File: src/rtl/stopwatch_ctrl_if.sv
// stopwatch_ctrl_if: button/switch inputs and count/display outputs of stopwatch_ctrl.
interface stopwatch_ctrl_if;
   logic [1:0]  KEY;
   logic        SW;
   logic [15:0] Q;
   logic [15:0] Display;
   logic        running;
   logic        wrap;
   modport master (output KEY, SW, input Q, Display, running, wrap);
   modport slave (input KEY, SW, output Q, Display, running, wrap);
endinterface

File: src/rtl/stopwatch_ctrl.sv
// stopwatch_ctrl: run/pause/lap/clear controller for a 4-digit BCD stopwatch (SS.cc, 00.00-59.99).
// Define STOPWATCH_LAP_EN to build the lap-hold register; otherwise Display simply follows Q.
module stopwatch_ctrl #(
   parameter int CLK_HZ          = 50000000,
   parameter int TICK_HZ         = 100,
   parameter int DEBOUNCE_CYCLES = 500000
) (
   input logic             clk_50M,
   input logic             reset,
   stopwatch_ctrl_if.slave bus
);
   localparam int DIV = CLK_HZ / TICK_HZ;
   localparam int PW  = $clog2(DIV);
   localparam int DW  = $clog2(DEBOUNCE_CYCLES + 1);
   typedef enum logic [1:0] {IDLE, RUN, PAUSE} state_t;
   state_t        state_q, state_d;
   logic [1:0]    s1_q, s1_d, s2_q, s2_d, db_q, db_d;
   logic [1:0]    arm_q, arm_d, press_q, press_d, vld_q, vld_d;
   logic [DW-1:0] cnt_q [2];
   logic [DW-1:0] cnt_d [2];
   logic [PW-1:0] pre_q, pre_d;
   logic [15:0]   q_q, q_d, disp_q, disp_d;
   logic          running_q, running_d, wrap_q, wrap_d;
   logic          start, lap_ev, tick, c1, c2, c3;

   // Synchronize, debounce and edge-detect both buttons; a button is armed only once
   // it has been seen released, so one held through reset produces no press
   always_comb begin
      s1_d  = bus.KEY;
      s2_d  = s1_q;
      vld_d = {vld_q[0], 1'b1};
      db_d  = db_q;
      for (int i = 0; i < 2; i++) begin
         cnt_d[i] = (s2_q[i] != db_q[i]) ? cnt_q[i] + 1'b1 : '0;
         if (s2_q[i] != db_q[i] && cnt_q[i] == DW'(DEBOUNCE_CYCLES - 1)) begin
            db_d[i]  = s2_q[i];
            cnt_d[i] = '0;
         end
      end
      arm_d   = arm_q | (s2_q & {2{vld_q[1]}});
      press_d = arm_q & db_q & ~db_d;
   end

   // Prescaler, BCD digit cascade and run/pause/clear sequencing; start beats lap
   always_comb begin
      state_d = state_q;
      pre_d   = pre_q;
      q_d     = q_q;
      start   = press_q[0];
      lap_ev  = press_q[1] & ~press_q[0];
      tick    = state_q == RUN && bus.SW && pre_q == PW'(DIV - 1);
      c1      = q_q[3:0] == 4'd9;
      c2      = c1 && q_q[7:4] == 4'd9;
      c3      = c2 && q_q[11:8] == 4'd9;
      if (state_q == RUN && bus.SW) pre_d = tick ? '0 : pre_q + 1'b1;
      if (tick) begin
         q_d[3:0]   = c1 ? 4'd0 : q_q[3:0] + 4'd1;
         q_d[7:4]   = c1 ? (c2 ? 4'd0 : q_q[7:4] + 4'd1) : q_q[7:4];
         q_d[11:8]  = c2 ? (c3 ? 4'd0 : q_q[11:8] + 4'd1) : q_q[11:8];
         q_d[15:12] = c3 ? (q_q[15:12] == 4'd5 ? 4'd0 : q_q[15:12] + 4'd1) : q_q[15:12];
      end
      wrap_d = tick && q_q == 16'h5999;
      case (state_q)
         IDLE:    if (start && bus.SW) state_d = RUN;
         RUN:     if (start) state_d = PAUSE;
         PAUSE:   if (start && bus.SW) state_d = RUN;
                  else if (lap_ev) begin
                     state_d = IDLE;
                     q_d     = '0;
                     pre_d   = '0;
                  end
         default: state_d = IDLE;
      endcase
      running_d = state_d == RUN;
   end

`ifdef STOPWATCH_LAP_EN
   logic        lap_hold_q, lap_hold_d;
   logic [15:0] lap_q, lap_d;
   // Lap toggles the hold in RUN, capturing Q when set; leaving RUN drops the hold
   always_comb begin
      lap_hold_d = state_d == RUN && (state_q == RUN && lap_ev ? ~lap_hold_q : lap_hold_q);
      lap_d      = state_q == RUN && lap_ev && !lap_hold_q ? q_q : lap_q;
      disp_d     = lap_hold_q ? lap_q : q_q;
   end
   // Lap hold and snapshot registers
   always_ff @(posedge clk_50M or negedge reset) begin
      if (!reset) begin
         lap_hold_q <= 1'b0;
         lap_q      <= '0;
      end else begin
         lap_hold_q <= lap_hold_d;
         lap_q      <= lap_d;
      end
   end
`else
   // Display follows the live count one cycle late
   always_comb disp_d = q_q;
`endif

   // Input path, FSM, count and output registers
   always_ff @(posedge clk_50M or negedge reset) begin
      if (!reset) begin
         s1_q      <= '1;
         s2_q      <= '1;
         db_q      <= '1;
         vld_q     <= '0;
         arm_q     <= '0;
         press_q   <= '0;
         cnt_q[0]  <= '0;
         cnt_q[1]  <= '0;
         state_q   <= IDLE;
         pre_q     <= '0;
         q_q       <= '0;
         disp_q    <= '0;
         running_q <= 1'b0;
         wrap_q    <= 1'b0;
      end else begin
         s1_q      <= s1_d;
         s2_q      <= s2_d;
         db_q      <= db_d;
         vld_q     <= vld_d;
         arm_q     <= arm_d;
         press_q   <= press_d;
         cnt_q[0]  <= cnt_d[0];
         cnt_q[1]  <= cnt_d[1];
         state_q   <= state_d;
         pre_q     <= pre_d;
         q_q       <= q_d;
         disp_q    <= disp_d;
         running_q <= running_d;
         wrap_q    <= wrap_d;
      end
   end

   assign bus.Q       = q_q;
   assign bus.Display = disp_q;
   assign bus.running = running_q;
   assign bus.wrap    = wrap_q;
endmodule
File: src/flat_wrapper.sv
// flat-port wrapper written by rule: the top's interface ports become plain ports
module stopwatch_ctrl_flat 
#(
   parameter int CLK_HZ          = 50000000,
   parameter int TICK_HZ         = 100,
   parameter int DEBOUNCE_CYCLES = 500000
)
  (clk_50M, reset, bus_KEY, bus_SW, bus_Q, bus_Display, bus_running, bus_wrap);
  stopwatch_ctrl_if bus_i ();
  input logic clk_50M;
  input logic reset;
  input wire logic [$bits(bus_i.KEY)-1:0] bus_KEY;
  input wire logic [$bits(bus_i.SW)-1:0] bus_SW;
  output wire logic [$bits(bus_i.Q)-1:0] bus_Q;
  output wire logic [$bits(bus_i.Display)-1:0] bus_Display;
  output wire logic [$bits(bus_i.running)-1:0] bus_running;
  output wire logic [$bits(bus_i.wrap)-1:0] bus_wrap;
  assign bus_i.KEY = bus_KEY;
  assign bus_i.SW = bus_SW;
  assign bus_Q = bus_i.Q;
  assign bus_Display = bus_i.Display;
  assign bus_running = bus_i.running;
  assign bus_wrap = bus_i.wrap;
  stopwatch_ctrl #(.CLK_HZ(CLK_HZ), .TICK_HZ(TICK_HZ), .DEBOUNCE_CYCLES(DEBOUNCE_CYCLES)) u_core (.clk_50M(clk_50M), .reset(reset), .bus(bus_i));
endmodule
File: config.mk
export PLATFORM = ihp-sg13g2
export DESIGN_NAME = stopwatch_ctrl_flat
export DESIGN_NICKNAME = d
export VERILOG_FILES = /design/src/rtl/stopwatch_ctrl_if.sv /design/src/rtl/stopwatch_ctrl.sv /design/src/flat_wrapper.sv
export SDC_FILE = /design/constraint.sdc
export NUM_CORES = 1
export LEC_CHECK = 0
export ABC_AREA = 0
export ABC_CLOCK_PERIOD_IN_PS = 1900
export BUFFER_PORTS_ARGS = -buffer_cell sg13g2_buf_2
export CAP_MARGIN = 40
export CORE_MARGIN = 22
export CORE_UTILIZATION = 37
export DETAILED_ROUTE_END_ITERATION = 10
export HOLD_SLACK_MARGIN = 0.08
export SLEW_MARGIN = 25
export SYNTH_ARGS = -nofsm -noshare
export SYNTH_HDL_FRONTEND = slang
export SYNTH_SLANG_ARGS = --single-unit
File: constraint.sdc
create_clock -name clk_50M -period 1.9 [get_ports clk_50M]
set_input_delay 0.38 -clock clk_50M [delete_from_list [all_inputs] [get_ports clk_50M]]
set_output_delay 0.38 -clock clk_50M [all_outputs]
set_load 0.1 [all_outputs]
==> PnR_summary.wiki, run 1 <==
{| class="wikitable"
! Metric !! Value
|-
| Final net count || 523
|-
| Total iterations of the first detailed-routing run || 4
|-
| Critical path startpoint category || flop
|-
| Detailed-route wire length || 12100 um
|-
| Cell count after synthesis || 435
|-
| Worst Hold Class || in -> reg
|-
| Global-route wire length before repair || 19900 um
|-
| CTS-repair resized insts || 0
|-
| X dimension of the die || 194 um
|-
| Net count of the mapped netlist || 440
|-
| Largest delay contributor family on the critical path || simple AND/OR/NAND/NOR gates
|-
| RSZ-0062 raised after global routing || false
|-
| Overall power || 4.90 mW
|-
| Clock tree buffer depth || 2
|-
| Accumulated negative setup slack || 0 ps
|-
| Clock tree sinks || approximately 100
|-
| Floorplan Core Area || 0.0220 mm2
|-
| Maximum VDD drop || 7440 uV
|-
| Proportion of synthesized chip area in sequential cells || 0.614
|-
| Starting DRC count in detailed routing || 127
|-
| CTS HTree Levels || 4
|-
| Buffers plus inverters on the worst setup path || 0
|-
| Post-synthesis to final-layout area growth || 16.0%
|-
| CTS Buf Count || 17
|-
| Number of buffers added to fix hold violations after cts || 0
|-
| Half-perimeter wire length after placement || 8860 um
|-
| Run status || finished, violations left
|-
| Post-placement worst setup slack || 150 ps
|-
| Final antenna diode count || 0
|-
| Final worst slack || 309 ps
|-
| R2R depth || 6
|-
| Top-level port count || 39
|-
| Number of max-fanout violations in the final report || 1
|-
| Grt Metal4 use || 0
|-
| Max Slew Vio Count || 0
|-
| Die Span Y || 194 um
|-
| Final worst path period share || 0.838
|-
| Arrival time at the worst endpoint || about 1800 ps
|-
| Tapcell count || 0
|-
| Cell area after technology mapping || approximately 0.0083 mm2
|-
| Post CTS Setup Buffer Count || 0
|-
| Least-Margin Pin Slew || 399 ps
|-
| Share of cells above drive strength 1 || 0.111
|-
| Routability cong. || slightly below 0.5
|-
| Worst Path Class, Setup || reg -> reg
|-
| Detail Route Antenna Nets || 0
|-
| Total length of routed Metal3 wires || 5200 um
|-
| Number of gates on the worst path with buffers counted || 6
|-
| Final hold violation count || 0
|-
| Vias after detailed routing || 3149
|-
| Start of the worst register-to-register path || u_core.state_q[0]
|-
| Termination of the worst setup path || u_core.bus.Q[13]
|-
| Cell-by-cell listing of the critical path || nor2b_2 > nand3_1 > nor4_2 > nand4_1 > or3_1 > a21oi_1
|-
| Highest clock rate || 628 MHz
|-
| Root buf cell || buf_8
|-
| Total routing usage reported by global routing || 0.0459
|-
| Max stage delay cell, worst path || nand4_1
|-
| Worst-path fanout max || 6
|-
| WL Metal2 || about 6700 um
|-
| Kind of end point of the critical path || flop
|-
| Primary FF master, synth || dfrbpq_1
|-
| Global routing usage on Metal2 || 0.121
|-
| Worst setup path startpoint || u_core.state_q[0]
|-
| Number of endpoints failing setup at the final stage || 0
|-
| Mean instance size in the synthesized netlist || approximately 19 um2
|-
| Post-DR vias/cell || 6.01
|-
| Max-Cap Viols || 0
|-
| Final core utilization || 0.438
|-
| Number of placement rows || 39
|-
| Initial antenna violation count || 0
|-
| TritonCTS clock tree || built
|-
| Most used routing layer in global routing || Metal2
|-
| Violated checks || fanout limit
|-
| Reg-to-reg endpoint || u_core.bus.Q[13]
|-
| Leakage component of the power || 832 nW
|-
| Number of different library cells in the post-synthesis netlist || 27
|-
| Detailed-route wire length per cell || 23.1 um
|-
| Data required time at the worst endpoint || 2070 ps
|-
| Clock latency on the worst-skew pair || 300 ps
|-
| Total length of routed Metal4 wires || 147 um
|-
| Pin count of the biggest net entering global routing || 17
|-
| Metal3 layer usage reported by global route || 0.0692
|-
| Number of warnings issued by yosys || 1
|-
| Port-buffer cells || 38
|-
| Clk slew on worst S/H paths || 30 ps
|-
| Headroom to the max-slew limit || 0.841
|-
| Number of global-route vias before repair || 3214
|-
| DRC violation count after routing || 0
|-
| Die area || 0.0376 mm2
|-
| Largest incremental delay on the critical path || 320 ps
|-
| Starting density of the core || 0.377
|-
| Overflow left after global routing || 0
|-
| Skew final || 5.35 ps
|-
| Worst R2R Setup Slack || 310 ps
|-
| Final period demand of the worst path || 1590 ps
|-
| PD cells || around 500 mW/mm2
|-
| Number of synthesized register bits || roughly 100
|}
-- per-stage QoR --
step	std cells	hold slack, ps	cell area [um2]
global route	524	169	9630
global placement	499	186	8840
CTS	524	175	9630
finish	524	190	9630
floorplan	435	184	8300
detailed placement	499	186	8840
-- logic make-up after synthesis --
kind of cell / count (synthesis) / synth area share
compound gates: 23 / 0.0264
simple gates: 212 / 0.221
xor+xnor: 62 / 0.108
flops: 104 / 0.614
other cells: 1 / 0.000874
buf+inv: 29 / 0.0205
mux: 4 / 0.00874
-- registers in the layout, summed over array words and instances, names as in the netlist --
signal	flops
u_core.vld_q	2
u_core.bus.Q	16
u_core.state_q	2
u_core.s2_q	2
u_core.cnt_q	38
u_core.bus.wrap	1
u_core.bus.Display	16
u_core.db_q	2
u_core.arm_q	2
u_core.pre_q	19
u_core.press_q	2
u_core.s1_q	2
-- metal layers --
layer   vias up  share of wire
Metal5        -              0
Metal4        0          0.012
Metal3       35           0.43
Metal2     1426           0.56
Metal1     1688              -
-- layout by cell type, fill, tap and decap left out, types with 2 or more instances in the layout --
cell type,instances
nand2_1,36
inv_1,30
xnor2_1,30
and2_1,10
buf_2,38
nand3_1,25
and4_1,3
nor4_1,10
nor3_1,6
o21ai_1,10
xor2_1,32
and3_1,2
nor2_1,77
a21oi_1,10
or4_1,2
mux2_1,4
nand3b_1,3
nand2b_1,5
buf_1,33
or3_1,3
dfrbpq_1,103
buf_16,16
nand4_1,15
nor2b_1,11
a21o_1,3
or2_1,2
-- worst reg2reg max path, stage by stage (launching register included) --
cell	delay, ps
dfrbpq_2	210
nor2b_2	170
nand3_1	230
nor4_2	230
nand4_1	320
or3_1	220
a21oi_1	70
-- cells in the mapped netlist (2+ instances only) --
master	n	area (um2)
or4_1	2	29.0
buf_1	7	50.8
nor2b_1	11	99.8
nand3_1	25	227
nand2_1	36	261
nor4_1	10	109
xnor2_1	30	435
a21o_1	3	38.1
inv_1	22	120
and2_1	10	90.7
nand4_1	15	163
and3_1	2	25.4
nand2b_1	5	45.4
and4_1	3	43.5
nor2_1	77	559
dfrbpq_1	104	5090
xor2_1	32	464
o21ai_1	10	90.7
nor3_1	6	54.4
a21oi_1	10	90.7
or3_1	3	38.1
or2_1	2	18.1
mux2_1	4	72.6
nand3b_1	3	38.1
-- worst min-delay path by stage --
stage | from | to | slack (ps) | cells after the start
6_report | bus_KEY[1] | u_core.s1_q[1] | 190 | 2
5_1_grt | bus_KEY[1] | u_core.s1_q[1] | 170 | 2
4_1_cts | bus_KEY[1] | u_core.s1_q[1] | 170 | 2
3_5_place_dp | u_core.s1_q[0] | u_core.s2_q[0] | 190 | 0
3_3_place_gp | u_core.s1_q[1] | u_core.s2_q[1] | 190 | 0
2_1_floorplan | u_core.s1_q[0] | u_core.s2_q[0] | 180 | 0
-- area by class of cell --
class / count / area [um2]
Inverter: 22 / 120
Timing Repair Buffer: 71 / 584
Clock inverter: 8 / 43.5
Multi-Input combinational cell: 301 / 3030
Clock buffer: 17 / 749
Tie cell: 1 / 7.26
Fill cell: 1276 / 12400
Sequential cell: 104 / 5100
-- report_power, final --
part	switching, mW	internal [mW]
registers	0.00858	2.94
logic	0.0410	0.0155
clock network	0.621	1.27
total	0.670	4.23
(Power assumes the default switching activity.)
==> inputs of run 2 (changes only) <==
--- a/config.mk
+++ b/config.mk
@@ -5,8 +5,8 @@
 export SDC_FILE = /design/constraint.sdc
 export NUM_CORES = 1
 export LEC_CHECK = 0
-export ABC_AREA = 0
-export ABC_CLOCK_PERIOD_IN_PS = 1900
+export ABC_AREA = 1
+export ABC_CLOCK_PERIOD_IN_PS = 1500
 export BUFFER_PORTS_ARGS = -buffer_cell sg13g2_buf_2
 export CAP_MARGIN = 40
 export CORE_MARGIN = 22
==> constraint.sdc (replaced) <==
create_clock -name clk_50M -period 1.5 [get_ports clk_50M]
set_input_delay 0.3 -clock clk_50M [delete_from_list [all_inputs] [get_ports clk_50M]]
set_output_delay 0.3 -clock clk_50M [all_outputs]
set_load 0.1 [all_outputs]
==> run 2 against run 1 <==
Net effect:
- area after synthesis shrank 1.6%
- the flow finishes with violations (fanout limit, setup timing)
- combinational power up 55%
- synthesized cell count rose by 9.7%
- total power grew 28%
- critical path depth increased by 5
==> PnR_summary.wiki, run 2 <==
{| class="wikitable"
! Metric !! Value
|-
| Run status || finished, violations left
|-
| Violated checks || fanout limit, setup timing
|-
| Vias after detailed routing || 3811
|-
| CTS Buf Count || 17
|-
| Overflow left after global routing || 0
|-
| Worst Path Class, Setup || reg -> reg
|-
| Share of cells above drive strength 1 || 0.220
|-
| Floorplan Core Area || 0.0219 mm2
|-
| Starting DRC count in detailed routing || 174
|-
| Global-route wire length before repair || 22400 um
|-
| Regs by FF count || u_core.cnt_q (38), u_core.pre_q (19)
|-
| Primary FF master, synth || dfrbpq_1
|-
| Leading post-synthesis cells by cell area || dfrbpq_1 62%, nor3_1 8.1%, nor2_1 7.1%
|-
| Highest-count cells in the layout ignoring fill and taps || 147 x buf_1, 97 x dfrbpq_1, 74 x inv_1, 68 x nor2_1, 56 x nor3_1
|-
| Worst min-delay path startpoint || bus_KEY[0]
|-
| Dominant cell by count in the synthesized netlist || dfrbpq_1
|-
| Number of buffers added to fix hold violations after cts || 0
|-
| Number of endpoints failing setup at the final stage || 5
|-
| Critical path startpoint category || flop
|-
| Post-placement worst setup slack || -226 ps
|-
| Cell area after technology mapping || between 0.008 and 0.009 mm2
|-
| Total iterations of the first detailed-routing run || 4
|-
| Net count of the mapped netlist || just under 500
|-
| Data required time at the worst endpoint || 1670 ps
|-
| Highest clock rate || 642 MHz
|-
| Number of different library cells in the post-synthesis netlist || 26
|-
| Clk slew on worst S/H paths || 30 ps
|-
| Port-buffer cells || 38
|-
| CTS HTree Levels || 4
|-
| TritonCTS clock tree || built
|-
| Total routing usage reported by global routing || 0.0521
|-
| Count of filler cells inserted in the layout || 1214
|-
| Kind of end point of the critical path || flop
|-
| Post-synthesis to final-layout area growth || 31.4%
|-
| Max Slew Vio Count || 0
|-
| Min Hold Slack || 108 ps
|-
| Clock latency on the worst-skew pair || 300 ps
|-
| Pin count of the biggest net entering global routing || 17
|-
| Maximum VDD drop || 9570 uV
|-
| Flip-flop count of the largest register after layout || 38
|-
| Yosys top cell area share || 0.624
|-
| Max-Cap Viols || 0
|-
| Fin area || 0.0107 mm2
|-
| Die area || between 0.03 and 0.04 mm2
|-
| Worst-path fanout max || 4
|-
| Accumulated negative setup slack || -132 ps
|-
| Routability cong. || 0.499
|-
| Detailed-route wire length || 14000 um
|-
| Tapcell count || 0
|-
| Headroom to the max-slew limit || 0.883
|-
| X dimension of the die || about 190 um
|-
| Final period demand of the worst path || 1560 ps
|-
| Post-placement cell area || 0.00923 mm2
|-
| Post-DR vias/cell || 5.51
|-
| Final core utilization || 0.491
|-
| Half-perimeter wire length after placement || 9740 um
|-
| Leakage component of the power || 762 nW
|-
| PD cells || 584 mW/mm2
|-
| Total length of routed Metal4 wires || 322 um
|-
| Final antenna diode count || 0
|-
| DRC violation count after routing || 0
|-
| Clock tree sinks || between 100 and 150
|-
| Top-level port count || 39
|-
| Most frequent cells after synthesis || 104 x dfrbpq_1, 80 x nor2_1, 74 x inv_1, 73 x nor3_1, 39 x nand2_1
|-
| Detail Route Antenna Nets || 0
|-
| Start of the worst register-to-register path || u_core.cnt_q[21]
|-
| Number of synthesized register bits || 104
|-
| Number of max-fanout violations in the final report || 1
|-
| Worst Hold Class || in -> reg
|-
| Die Span Y || 193 um
|-
| Initial antenna violation count || 0
|-
| Final net count || a little under 700
|-
| WL Metal2 || 7930 um
|-
| Overall power || 6.26 mW
|-
| Least-Margin Pin Slew || 294 ps
|-
| Most common cell after layout, fill and taps aside || buf_1
|-
| Number of global-route vias before repair || 3678
|-
| Proportion of synthesized chip area in sequential cells || 0.624
|-
| Detailed-route wire length per cell || approximately 20 um
|-
| Cell count after placement || roughly 610
|-
| Final worst path period share || 1.04
|-
| Worst setup path startpoint || u_core.cnt_q[21]
|-
| Number of placement rows || 39
|-
| RSZ-0062 raised after global routing || true
|-
| Total length of routed Metal3 wires || 5790 um
|-
| Post-synthesis cell type with the largest combined area || dfrbpq_1
|-
| Arrival time at the worst endpoint || between 1500 and 2000 ps
|-
| Final worst slack || -56.9 ps
|-
| Largest reg by FF count || u_core.cnt_q
|-
| Post-route insts no fill || 692
|-
| Clock tree buffer depth || 2
|-
| Cell count after synthesis || 477
|-
| Skew final || 4.79 ps
|-
| Root buf cell || buf_8
|-
| Starting density of the core || 0.374
|-
| Mean instance size in the synthesized netlist || 17.1 um2
|-
| Number of warnings issued by yosys || 1
|-
| Final hold violation count || 0
|}
==> run 2: logic make-up after synthesis <==
group                  synth area share
AO/OA/AOI/OAI                    0.0251
buffers and inverters            0.0542
other                          0.000888
AND/OR/NAND/NOR                   0.289
XOR/XNOR                        0.00711
flip-flops                        0.624
==> run 2: repair_timing <==
| action | in CTS | in global routing |
|---|---|---|
| setup buffers | 39 | 45 |
| pin swaps | 9 | 24 |
| setup endpoints to repair | 10 | 36 |
| gates resized for setup | 16 | 46 |
==> run 2: worst max-delay path, stage by stage (launching register included) <==
cell and delay (ps):
dfrbpq_2 190, inv_2 40, nor3_2 140, nand4_1 180, nor3_2 120, nand3_1 140
nor3_2 110, nand3_1 120, nor3_2 170, nand2_2 100, nand2_1 50, a21oi_1 60
==> run 2: power breakdown <==
part / total, mW / internal [mW] / switching (mW)
clock network: 2.41 / 1.61 / 0.798
registers: 3.77 / 3.76 / 0.00644
logic: 0.0876 / 0.0265 / 0.0611
total: 6.26 / 5.40 / 0.866
==> run 2: final cells by class <==
type                            instances  area, um2  area share
Clock inverter                          8       43.5     0.00406
Timing Repair Buffer                  194       1510       0.140
Clock buffer                           17        749      0.0698
Inverter                               75        428      0.0399
Sequential cell                       104       5110       0.476
Multi-Input combinational cell        293       2890       0.269
Tie cell                                1       7.26    0.000676
==> run 2: routing by layer <==
layer,vias to the layer above,part of all wire,global-route usage
Metal1,2065,-,-
Metal2,1674,0.56,0.137
Metal3,72,0.41,0.0777
Metal4,0,0.023,0.000488
Metal5,-,0,0
==> run 2: final timing paths <==
| kind | endpoint | slack (ps) | cells after the start |
|---|---|---|---|
| setup / recovery | u_core.cnt_q[37] | -60 | 11 |
| hold / removal | u_core.s1_q[0] | 110 | 2 |
| hold reg to reg | u_core.s2_q[0] | 190 | 0 |
| setup reg to reg | u_core.cnt_q[37] | -60 | 11 |
| max in group asynchronous | u_core.bus.Display[4] | 820 | 3 |
| min in group asynchronous | u_core.pre_q[15] | 340 | 2 |
